`config.mk`:
```
export PLATFORM = asap7
export DESIGN_NAME = ram_loader
export DESIGN_NICKNAME = d
export VERILOG_FILES = /design/src/rtl/ram_loader.sv
export SDC_FILE = /design/constraint.sdc
export NUM_CORES = 1
export LEC_CHECK = 0
export ABC_AREA = 1
export BUFFER_PORTS_ARGS = -buffer_cell BUFx3_ASAP7_75t_R
export CAP_MARGIN = 15
export CELL_PAD_IN_SITES_DETAIL_PLACEMENT = 2
export CELL_PAD_IN_SITES_GLOBAL_PLACEMENT = 2
export CORE_ASPECT_RATIO = 1.1
export CORE_MARGIN = 3
export CORE_UTILIZATION = 32
export CORNER = BC
export DETAILED_ROUTE_END_ITERATION = 16
export PLACE_DENSITY = 0.85
export SYNTH_ARGS = -nofsm -noshare
export SYNTH_HDL_FRONTEND = slang
export SYNTH_SLANG_ARGS = --single-unit
```
`constraint.sdc`:
```
# times in ps, capacitances in fF
create_clock -name clk -period 530 [get_ports clk]
set_input_delay 106 -clock clk [delete_from_list [all_inputs] [get_ports clk]]
set_output_delay 106 -clock clk [all_outputs]
set_load 3 [all_outputs]
```
`src/rtl/ram_loader.sv`:
```
// Byte-serial loader: assembles little-endian bytes into 32-bit words and writes them
// to the data RAM while holding the CPU halted. Optional trailing XOR check: RAM_LOADER_CSUM_EN.
module ram_loader #(
    parameter int ADDR_W = 5,
    parameter int CNT_W  = 6
) (
    input  logic              clk,
    input  logic              rst_n,
    input  logic              i_start,
    input  logic [ADDR_W-1:0] i_base,
    input  logic [CNT_W-1:0]  i_count,
    input  logic [7:0]        i_in_data,
    input  logic              i_in_valid,
    output logic              o_in_ready,
    output logic              o_ram_we,
    output logic [ADDR_W-1:0] o_ram_addr,
    output logic [31:0]       o_ram_din,
    output logic [3:0]        o_ram_sel,
    output logic              o_halt,
    output logic              o_done,
    output logic              o_err,
    output logic [CNT_W-1:0]  o_words
);

    localparam logic [CNT_W-1:0] MAX_WORDS = CNT_W'(2 ** ADDR_W);

    typedef enum logic [2:0] {
        S_IDLE  = 3'd0,
        S_RECV  = 3'd1,
        S_WRITE = 3'd2,
`ifdef RAM_LOADER_CSUM_EN
        S_CSUM  = 3'd3,
`endif
        S_FIN   = 3'd4
    } state_t;

    state_t            r_state;
    state_t            w_next;
    logic [ADDR_W-1:0] r_base;
    logic [CNT_W-1:0]  r_count;
    logic [CNT_W-1:0]  r_words;
    logic [1:0]        r_idx;
    logic [23:0]       r_asm;
    logic [ADDR_W-1:0] r_ram_addr;
    logic [31:0]       r_ram_din;
    logic              w_hs;
    logic              w_last_word;
    logic [CNT_W-1:0]  w_count_sat;

    assign w_hs        = o_in_ready & i_in_valid;
    assign w_last_word = (r_words + CNT_W'(1)) == r_count;
    assign w_count_sat = (i_count > MAX_WORDS) ? MAX_WORDS : i_count;

    // State register
    always_ff @(posedge clk) begin
        if (!rst_n) r_state <= S_IDLE;
        else        r_state <= w_next;
    end

    // Next-state logic
    always_comb begin
        // NOTE: every combinational output gets a default first so no path infers a latch.
        w_next = r_state;
        case (r_state)
            S_IDLE:  if (i_start) w_next = (i_count == '0) ? S_FIN : S_RECV;
            S_RECV:  if (w_hs && r_idx == 2'd3) w_next = S_WRITE;
            S_WRITE: begin
                if (w_last_word) begin
`ifdef RAM_LOADER_CSUM_EN
                    w_next = S_CSUM;
`else
                    w_next = S_FIN;
`endif
                end else begin
                    w_next = S_RECV;
                end
            end
`ifdef RAM_LOADER_CSUM_EN
            S_CSUM:  if (w_hs) w_next = S_FIN;
`endif
            S_FIN:   w_next = S_IDLE;
            default: w_next = S_IDLE;
        endcase
    end

    // Moore outputs decoded from the state register only
    always_comb begin
        o_in_ready = 1'b0;
        o_ram_we   = 1'b0;
        o_halt     = 1'b1;
        o_done     = 1'b0;
        case (r_state)
            S_IDLE:  o_halt     = 1'b0;
            S_RECV:  o_in_ready = 1'b1;
            S_WRITE: o_ram_we   = 1'b1;
`ifdef RAM_LOADER_CSUM_EN
            S_CSUM:  o_in_ready = 1'b1;
`endif
            S_FIN:   o_done     = 1'b1;
            default: ;
        endcase
    end

    // Datapath: word assembly, address generation and word counting
    always_ff @(posedge clk) begin
        // NOTE: sequential state uses non-blocking assignments so every register samples pre-edge values.
        if (!rst_n) begin
            r_base     <= '0;
            r_count    <= '0;
            r_words    <= '0;
            r_idx      <= '0;
            r_asm      <= '0;
            r_ram_addr <= '0;
            r_ram_din  <= '0;
        end else begin
            case (r_state)
                S_IDLE: begin
                    if (i_start) begin
                        r_base  <= i_base;
                        r_count <= w_count_sat;
                        r_words <= '0;
                        r_idx   <= '0;
                    end
                end
                S_RECV: begin
                    if (w_hs) begin
                        r_idx <= r_idx + 2'd1;
                        if (r_idx == 2'd3) begin
                            r_ram_din  <= {i_in_data, r_asm};
                            r_ram_addr <= r_base + r_words[ADDR_W-1:0];
                        end else begin
                            r_asm[{r_idx, 3'b000} +: 8] <= i_in_data;
                        end
                    end
                end
                S_WRITE: r_words <= r_words + CNT_W'(1);
                default: ;
            endcase
        end
    end

`ifdef RAM_LOADER_CSUM_EN
    logic [7:0] r_csum;
    logic       r_err;

    // Running XOR of accepted data bytes; err is sticky until the next accepted start
    always_ff @(posedge clk) begin
        if (!rst_n) begin
            r_csum <= '0;
            r_err  <= 1'b0;
        end else begin
            if (r_state == S_IDLE && i_start) begin
                r_csum <= '0;
                r_err  <= 1'b0;
            end else if (r_state == S_RECV && w_hs) begin
                r_csum <= r_csum ^ i_in_data;
            end else if (r_state == S_CSUM && w_hs && i_in_data != r_csum) begin
                r_err <= 1'b1;
            end
        end
    end

    assign o_err = r_err;
`else
    assign o_err = 1'b0;
`endif

    assign o_ram_addr = r_ram_addr;
    assign o_ram_din  = r_ram_din;
    assign o_ram_sel  = 4'hf;
    assign o_words    = r_words;

endmodule

```
; ---- Word level (Yosys, flattened, before mapping)
; Index checks and enable logic that the tools add are counted.
; W data, S select, Z words.
[op_classes]
n_reduce_logical = 11
n_bitwise = 2
addsub = 4
mux = 16
n_eq_ne = 8
n_shift = 2
order_cmp = 1
[ops]
columns = operator, n
row1 = $bwmux W24, 1
row2 = $shift A8 B7 Y24 const A, 1
row3 = $shiftx A8 B7 Y24, 1
row4 = $mux W3, 4
row5 = $mux W6, 2
row6 = $pmux W6 S2, 1
row7 = $pmux W3 S3, 1
row8 = $reduce_and A3 Y1, 3
row9 = $neg A5 Y7, 1
row10 = $add A6 B1 Y6 const B, 1
row11 = $eq A6 B6 Y1, 1
row12 = $gt A6 B6 Y1 const B, 1
row13 = $logic_not A6 Y1, 1
row14 = $ne A2 B2 Y1 const B, 3
row15 = $reduce_and A2 Y1, 3
row16 = $add A5 B5 Y5, 1
row17 = $mux W1, 4
row18 = $mux W2, 2
row19 = $pmux W2 S2, 1
row20 = $reduce_bool A2 Y1, 2
row21 = $eq A3 B1 Y1 const B, 1
row22 = $eq A3 B2 Y1 const B, 1
row23 = $eq A3 B3 Y1 const B, 1
row24 = $logic_not A3 Y1, 1
row25 = other kinds (5), 5
[word_totals]
out_inout_bits = 52
regBits = 83
input_bits = 23
elab_cells = 52

; ---- Depth between registers and ports, before layout
; Gate-level depths: netlist (run 1).
[depth]
word_depth = 6
mapped_depth = 11
ltp_nobuf = 10

; ---- Least setup slack after synthesis (run 1)
; Ideal clock, no wire load.
[synth_path]
path_kind = flip-flop to flip-flop
from = register r_words[1] (netlist: o_words[1])
to = register r_ram_addr[4] (netlist: o_ram_addr[4])
setup_slack_ps = 310.2
period_less_slack_ps = 219.8
setup_ps = 15.1
t_required_ps = 514.9
path_stages_with_launch = 10
arrival_ps = 204.8
path_cell_list = DFFHQNx1 -> BUFx3 -> INVx1 -> FAx1 -> INVx1 -> FAx1 -> FAx1 -> XOR2x2 -> OA21x2 -> OA21x2
[synth_via]
elab_chain_cells = 1
[synth_lines]
columns = item, line
row1 = start: declaration, 41  ; logic [CNT_W-1:0] r_words;
row2 = start signal: assignment, 136  ; S_WRITE: r_words <= r_words + CNT_W'(1);
row3 = $add A5 B5 Y5, 130  ; r_ram_addr <= r_base + r_words[ADDR_W-1:0];
row4 = end signal: assignment, 130
row5 = end: declaration, 44  ; logic [ADDR_W-1:0] r_ram_addr;
; No other way between the ends.
; A chain may end at the register's enable or synchronous reset.

; ---- Worst setup path in the final report (run 1)
[layout_path]
from = register r_state[0]
to = register r_ram_addr[0] (netlist: o_ram_addr[0])
[layout_via]
elab_chain_cells = 4
[layout_lines]
columns = item, line
row1 = start: declaration, 37  ; state_t r_state;
row2 = start signal: assignment, 57  ; else r_state <= w_next;
row3 = $eq A3 B1 Y1 (*), "92, 116"
row4 = $mux W1, 92  ; case (r_state)
row5 = $and A1 B1 Y1, 50  ; assign w_hs = o_in_ready & i_in_valid;
row6 = $reduce_and A3 Y1 (no line) (*), --
; Every way passes the cells marked *; elsewhere a longest branch is shown, timed or not.

==> flow_summary.ini, run 1 <==
[critical_path]
startpoint = r_state[0]
cp_cell_sequence = INVx2, AND3x1, NAND2x2, OR3x2, INVx2, OA21x2, OA21x2
r2r-end = o_ram_addr[0]
cp_max_fo = 40
crit_end = o_ram_addr[0]
ff2ff_setup_slack_ps = 205
worst_path_largest_cell_delay_ps = 81
arrival_ps = 365
critical_path_required_ps = 571
crit_buf_inv = 2
start_kind = flop
crit_family = simple AND/OR/NAND/NOR gates
r2r-start = r_state[0]
reg2reg_depth = 7
crit_cells = 7
critPathSlowestCell = INVx2
criticalPathCategory = reg2reg
cp-end-kind = flop

[route]
wl_m4_um = 174
route.m3.wl_um = 626
drc = 0
ant_nets = 0
first_pass_iters = 3
m2Wirelength_um = 513
vias_per_cell = 6.29
top_layer = M5
drt-initial-drc-count = 69
wl_mm = 1.35
wl_per_cell_um = 2.31
vias = 3680

[clock_tree]
cts-hold-fix-buffers = 0
cts_buffers = 9
clk_latency_ps = 49
clock_sinks = 83
cts.clk_slew.worst_paths_ps = 20
clockBufferDepth = 2
h-tree-depth = 3
cts_tree = built
postCtsSetupBuffers = 0
clockRootBuffer = BUFx4
cts_resized = 0

[cells_and_area]
num_antenna_cells = 0
nets = 506
drive_gt1_share_pct = 39.8
area_growth_pct = 15.0

[global_routing]
grt_max_degree = 64
grt_pass1_vias = 3735
grt_usage_pct = 4.49
grt_overflow = 0
grt_pass1_wl_mm = 2.06

[floorplanning]
die_area_sq_um = 366
core-area_sq_um = 168
io_pins = 75
start_util_pct = 32.7
fp.dieW_um = 18.5
num_rows = 50
die_h_um = 19.8

[synthesis]
syn_inst = 428
synth.most_common_cell = DFFHQNx1
seq_area_frac_synth_pct = 43.9
synth_area_leader_cell = DFFHQNx1
netlist-cell-type-count = 28
ys_seq_elements = 83
ys_top_cells_by_area = DFFHQNx1, OA21x2, INVx1
netlist_top_cells_count = DFFHQNx1, INVx1, OA21x2
synthArstFlopShare_pct = 0
yosysWarnings = 1
syn_avg_cell_area_sq_um = 0.129
synth_top_flop_cell = DFFHQNx1
synth_area_sq_um = 55.1
yosysTopAreaCellShare_pct = 43.9

[sta]
drv_slew = 0
maxSlewHeadroom_pct = 50.7
skew_ps = 3.43
rsz0062_at_grt = no
holdWs_ps = 35.0
tns_ps = 0
period_needed_ps = 325
period_share_pct = 61.2
fmax_mhz = 3080
tightest_slew_ps = 158
setup_viol_count_final = 0
hold_viol_final = 0

[pwr]
ir_drop_mv = 1.68
total_leakage_power_uw = 0.0405
p_int_uw = 378
switching_share_pct = 28.4
combPwrFrac_pct = 17.8
switchingPower_uw = 150
p_clk_share_pct = 32.0
p_seq_share_pct = 50.1
power-per-cell-area_nw_per_um2 = 8340

[hold_path]
hp-class = reg2reg

[placed_design]
place_hpwl_mm = 1.04
port_buffers = 69
gp_congestion = 0.512

[run]
cap_violations = 0

[outcome]
status = finished, final reports clean
placed cells by master, fill, tap and decap left out, types with 2 or more instances in the layout:
master / instances
DFFHQNx1: 83
INVx1: 74
BUFx3: 69
OA21x2: 61
NAND2x1: 30
OA211x2: 25
AO21x1: 23
AOI21x1: 22
NOR2x1: 17
AND2x2: 10
OAI21x1: 9
BUFx4: 9
AND3x1: 8
NAND3x1: 5
XOR2x2: 5
INVx2: 4
AO32x1: 4
TIEHIx1: 4
OR3x1: 3
AO22x1: 3
FAx1: 3
NOR3x1: 2
INVx5: 2
BUFx12: 2
BUFx4f: 2
metal layers:
| layer | GRT usage (%) | up-vias |
|---|---|---|
| M1 | - | 1473 |
| M3 | 8.73 | 150 |
| M4 | 3.31 | 34 |
| M6 | 0 | 0 |
| M5 | 1.07 | 0 |
| M7 | 0 | - |
| M2 | 8.85 | 2023 |
power by group through the flow:
stage	combinational (uW)	clock (uW)	sequential, uW
6_report	94.3	169	265
5_1_grt	99.3	177	266
4_1_cts	95.3	171	265
3_5_place_dp	94.8	0	275
3_3_place_gp	93.6	0	274
2_1_floorplan	81.6	0	272
sequential cells by signal (all words and copies together), names as in the netlist:
| name | flops |
|---|---|
| r_state | 3 |
| r_idx | 2 |
| r_count | 6 |
| r_asm | 24 |
| o_words | 6 |
| r_base | 5 |
| o_ram_din | 32 |
| o_ram_addr | 5 |
worst reg2reg max path: cells and delay by family, from the launching register on:
kind	cells	stage delay, ps
flops	1	50
simple gates	3	99
buf+inv	2	111
compound gates	2	57
cell families after synthesis:
family | Yosys count | share of synthesized area [%]
simple gates | 78 | 13.5
flops | 83 | 43.9
buf+inv | 109 | 11.3
other cells | 2 | 0.159
fa+ha+maj | 3 | 1.11
xor+xnor | 6 | 1.75
compound gates | 147 | 28.3
worst min path at each step:
stage / to / depth (start not counted) / from
detailed placement: o_ram_din[7] / 1 / r_asm[7]
CTS: o_ram_din[7] / 1 / r_asm[7]
finish: o_ram_din[7] / 1 / r_asm[7]
global route: o_ram_din[19] / 1 / r_asm[19]
floorplan: o_ram_din[0] / 1 / r_asm[0]
global placement: o_ram_din[7] / 1 / r_asm[7]
per-stage QoR:
step | total power (uW) | cell area (sq um) | utilization (%) | setup WS, ps | cells
3_3_place_gp | 368 | 61.5 | 36.5 | 190 | 569
6_report | 529 | 63.4 | 37.7 | 205 | 585
2_1_floorplan | 354 | 55.3 | - | 310 | 431
5_1_grt | 542 | 63.4 | 37.7 | 195 | 585
3_5_place_dp | 369 | 61.5 | 36.5 | 185 | 569
4_1_cts | 532 | 63.4 | 37.7 | 218 | 585
layout make-up:
cell class              count  area (sq um)
fillers                  1013           105
multi-input cells         234          24.6
flip-flops and latches     83          24.2
repair buffers             69          6.04
inverters                  78          3.47
well taps                 100          2.92
clock buffers              13          1.62
clock inverters             3         0.321
tie cells                   5         0.219
(Power assumes the default switching activity.)
==> inputs of run 2 (changes only) <==
- PLACE_DENSITY: 0.85 -> 0.88
- clock period: 530 -> 280 ps (I/O delays scaled with it)
==> flow_summary.ini, run 2 (same netlist as run 1, synthesis figures left out) <==
[outcome]
status = finished, final reports clean

[critical_path]
reg2reg_depth = 9
criticalPathCategory = reg2out
r2r-end = r_state[2]
cp_max_fo = 6
start_kind = flop
cp-end-kind = output pin
r2r-start = r_state[0]
ff2ff_setup_slack_ps = 47
arrival_ps = 180
critical_path_required_ps = 224

[cells_and_area]
largest_reg_flops = 32
area_growth_pct = 17.4
utilization_pct = 38.4
final_common_cell = DFFHQNx1
drive_gt1_share_pct = 40.5
fillCellCount = 1002
final_cell_mix = DFFHQNx1, BUFx3, INVx1
finalNonFillerCells = 591
num_antenna_cells = 0
nets = 512
final_area_sq_um = 64.7

[clock_tree]
cts.clk_slew.worst_paths_ps = 23
cts_tree = built
clockRootBuffer = BUFx4
postCtsSetupBuffers = 0
clockBufferDepth = 2
cts-hold-fix-buffers = 0
h-tree-depth = 3
cts_resized = 0
clock_sinks = 83
clk_latency_ps = 51
cts_buffers = 9

[sta]
period_needed_ps = 236
skew_ps = 4.05
tightest_slew_ps = 124
worst_slack_ps = 44.1
drv_slew = 0
hold_viol_final = 0
rsz0062_at_grt = no
maxSlewHeadroom_pct = 61.3
tns_ps = 0
fmax_mhz = 4240
period_share_pct = 84.3
setup_viol_count_final = 0

[placed_design]
port_buffers = 69
dpl.cell_count = 575
place_hpwl_mm = 1.10
placed_area_sq_um = 62.0
dp_slack_ps = 45.8
gp_congestion = 0.531

[pwr]
total_leakage_power_uw = 0.0415
ir_drop_mv = 5.81
power-per-cell-area_nw_per_um2 = 15800

[hold_path]
min_to = r_base[1]
hp-class = in2reg
min_from = i_base[1]
hold_depth = 2

[global_routing]
grt_overflow = 0
grt_pass1_vias = 3744
grt_pass1_wl_mm = 2.12
grt_usage_pct = 4.63
grt_max_degree = 63

[floorplanning]
fp.dieW_um = 18.5
die_h_um = 19.8
io_pins = 75
core-area_sq_um = 168
start_util_pct = 32.7
die_area_sq_um = 366
num_rows = 50

[route]
wl_mm = 1.39
vias_per_cell = 6.31
drt-initial-drc-count = 61
wl_per_cell_um = 2.35
ant_nets = 0
drc = 0
first_pass_iters = 2
vias = 3730

[run]
cap_violations = 0
==> run 2: worst max path at each step <==
stage / from / endpoint / depth (start not counted)
floorplan: o_words[1] / o_ram_addr[4] / 9
detailed placement: r_state[0] / r_state[2] / 9
global route: r_state[1] / o_ram_we / 3
global placement: r_state[0] / r_state[2] / 9
CTS: r_state[1] / o_ram_we / 3
finish: r_state[1] / o_ram_we / 3
==> run 2: per-layer routing <==
layer,wire (um),global-route usage [%],vias up
M7,0,0,-
M4,164,3.17,33
M5,40,1.08,0
M1,-,-,1486
M2,537,9.21,2066
M3,648,9.14,145
M6,0,0,0
==> run 2: worst max-delay path, stage by stage (launching register included) <==
cell and delay (ps):
DFFHQNx1 51, INVx1 21, AND3x1 35, BUFx3 21
==> run 2: report_power, final <==
group | leakage, uW | internal, uW | switching (uW) | total (uW)
sequential | 0.0136 | 481 | 21.1 | 502
clock | 0.00176 | 148 | 195 | 343
combinational | 0.0261 | 83.8 | 96.3 | 180
total | 0.0415 | 712 | 313 | 1020
==> run 2: per-stage QoR <==
stage	hold slack [ps]	power, uW
5_1_grt	14.1	1050
3_3_place_gp	37.2	697
3_5_place_dp	37.8	701
6_report	17.3	1020
2_1_floorplan	36.5	670
4_1_cts	16.1	1030
==> run 2: layout make-up <==
| type | instances | area (sq um) | area share [%] |
|---|---|---|---|
| Timing Repair Buffer | 75 | 6.56 | 10.1 |
| Inverter | 78 | 3.47 | 5.36 |
| Sequential cell | 83 | 24.2 | 37.4 |
| Clock inverter | 6 | 1.37 | 2.12 |
| Multi-Input combinational cell | 234 | 24.6 | 38.0 |
| Clock buffer | 10 | 1.36 | 2.10 |
| Tie cell | 5 | 0.219 | 0.338 |
| Tap cell | 100 | 2.92 | 4.51 |
==> inputs of run 3 (changes only) <==
- PLACE_DENSITY: 0.88 -> 0.85
- clock period: 280 -> 220 ps (I/O delays scaled with it)
==> flow_summary.ini, run 3 (same netlist as run 1, synthesis figures left out) <==
[global_routing]
grt_usage_pct = 4.57
grt_overflow = 0
grt_pass1_vias = 3739
grt_pass1_wl_mm = 2.08
grt_max_degree = 63

[critical_path]
crit_top_cell = BUFx3
reg2reg_depth = 9
worst_path_largest_cell_delay_ps = 44
cp-end-kind = output pin
start_kind = flop
ff2ff_setup_slack_ps = 9
arrival_ps = 168
cp_cell_sequence = BUFx3, AND3x1, INVx1, BUFx3
critical_path_required_ps = 176
r2r-end = r_state[2]
r2r-start = o_words[0]
critPathSlowestCell = DFFHQNx1
cp_max_fo = 4
criticalPathCategory = reg2out

[route]
wl_per_cell_um = 2.28
vias_per_cell = 6.23
vias = 3772
drt-initial-drc-count = 69
first_pass_iters = 4
ant_nets = 0
drc = 0
wl_mm = 1.38

[cells_and_area]
final_area_sq_um = 66.5
seqCellArea_sq_um = 24.2
nets = 526
final_common_cell = BUFx3
finalNonFillerCells = 605
drive_gt1_share_pct = 42.6
num_antenna_cells = 0
fillCellCount = 1030
final_cell_mix = BUFx3, DFFHQNx1, INVx1
largest_reg_flops = 32
area_growth_pct = 20.7
multi_input_area_sq_um = 24.7

[floorplanning]
die_area_sq_um = 366
start_util_pct = 32.7
io_pins = 75
num_rows = 50
fp.dieW_um = 18.5
die_h_um = 19.8
core-area_sq_um = 168

[clock_tree]
clock_sinks = 83
clockRootBuffer = BUFx4
cts.clk_slew.worst_paths_ps = 22
cts-hold-fix-buffers = 0
clk_latency_ps = 49
cts_buffers = 9
h-tree-depth = 3
cts_tree = built
clockBufferDepth = 2

[placed_design]
placed_area_sq_um = 63.4
port_buffers = 69
dp_slack_ps = 7.08
place_hpwl_mm = 1.08
dpl.cell_count = 588
gp_congestion = 0.522

[run]
cap_violations = 0

[sta]
drv_slew = 0
period_share_pct = 96.2
setup_viol_count_final = 0
hold_viol_final = 0
skew_ps = 3.09
maxSlewHeadroom_pct = 61.5
fmax_mhz = 4730
period_needed_ps = 212
rsz0062_at_grt = no
worst_slack_ps = 8.41
tightest_slew_ps = 123
holdWs_ps = 6.92
tns_ps = 0

[hold_path]
hold_depth = 2
min_from = i_base[2]
min_to = r_base[2]
hp-class = in2reg

[pwr]
ir_drop_mv = 4.97
total_leakage_power_uw = 0.0440
power-per-cell-area_nw_per_um2 = 20300

[outcome]
status = finished, final reports clean
run 3: worst max-delay path: cells and delay by family (launching register included):
family                 cells  cell delay (ps)
DFF                        1               44
and+or+nand+nor            1               25
buffers and inverters      3               48
run 3: layer usage:
layer	up-vias	GRT usage, %	routed length, um
M7	-	0	0
M6	0	0	0
M5	0	1.55	58
M4	42	3.15	177
M3	163	8.46	619
M2	2053	9.31	527
M1	1514	-	-
run 3: how the worst max path moves through the flow:
stage	depth (start not counted)	end	start
after detailed placement	9	r_state[2]	o_words[0]
after floorplan	9	o_ram_addr[4]	o_words[1]
after CTS	4	o_ram_we	r_state[1]
after global routing	9	r_state[2]	o_words[0]
after global placement	9	r_state[2]	o_words[0]
final	4	o_halt	r_state[0]
run 3: repair_timing:
item | CTS | global route
setup endpoints to repair | 1 | 2
setup buffers | 0 | 1
resized for setup | 2 | 1
hold endpoints to repair | 0 | 0
run 3: cell type report:
class	count	share of cell area, %
tap	100	4.38
multi-input combinational	234	37.2
clock buffer	11	2.70
sequential	83	36.4
inverter	78	5.24
timing repair buffer	89	12.1
tie	5	0.329
clock inverter	5	1.75
run 3: per-stage QoR:
step,util [%],power [uW]
floorplan,-,853
global placement,37.6,898
detailed placement,37.6,902
CTS,39.5,1360
global route,39.5,1390
finish,39.5,1350
run 3: power by group:
| part | switching, uW | internal (uW) | total, uW |
|---|---|---|---|
| Combinational | 127 | 115 | 242 |
| Sequential | 24.3 | 612 | 636 |
| Clock | 235 | 239 | 474 |
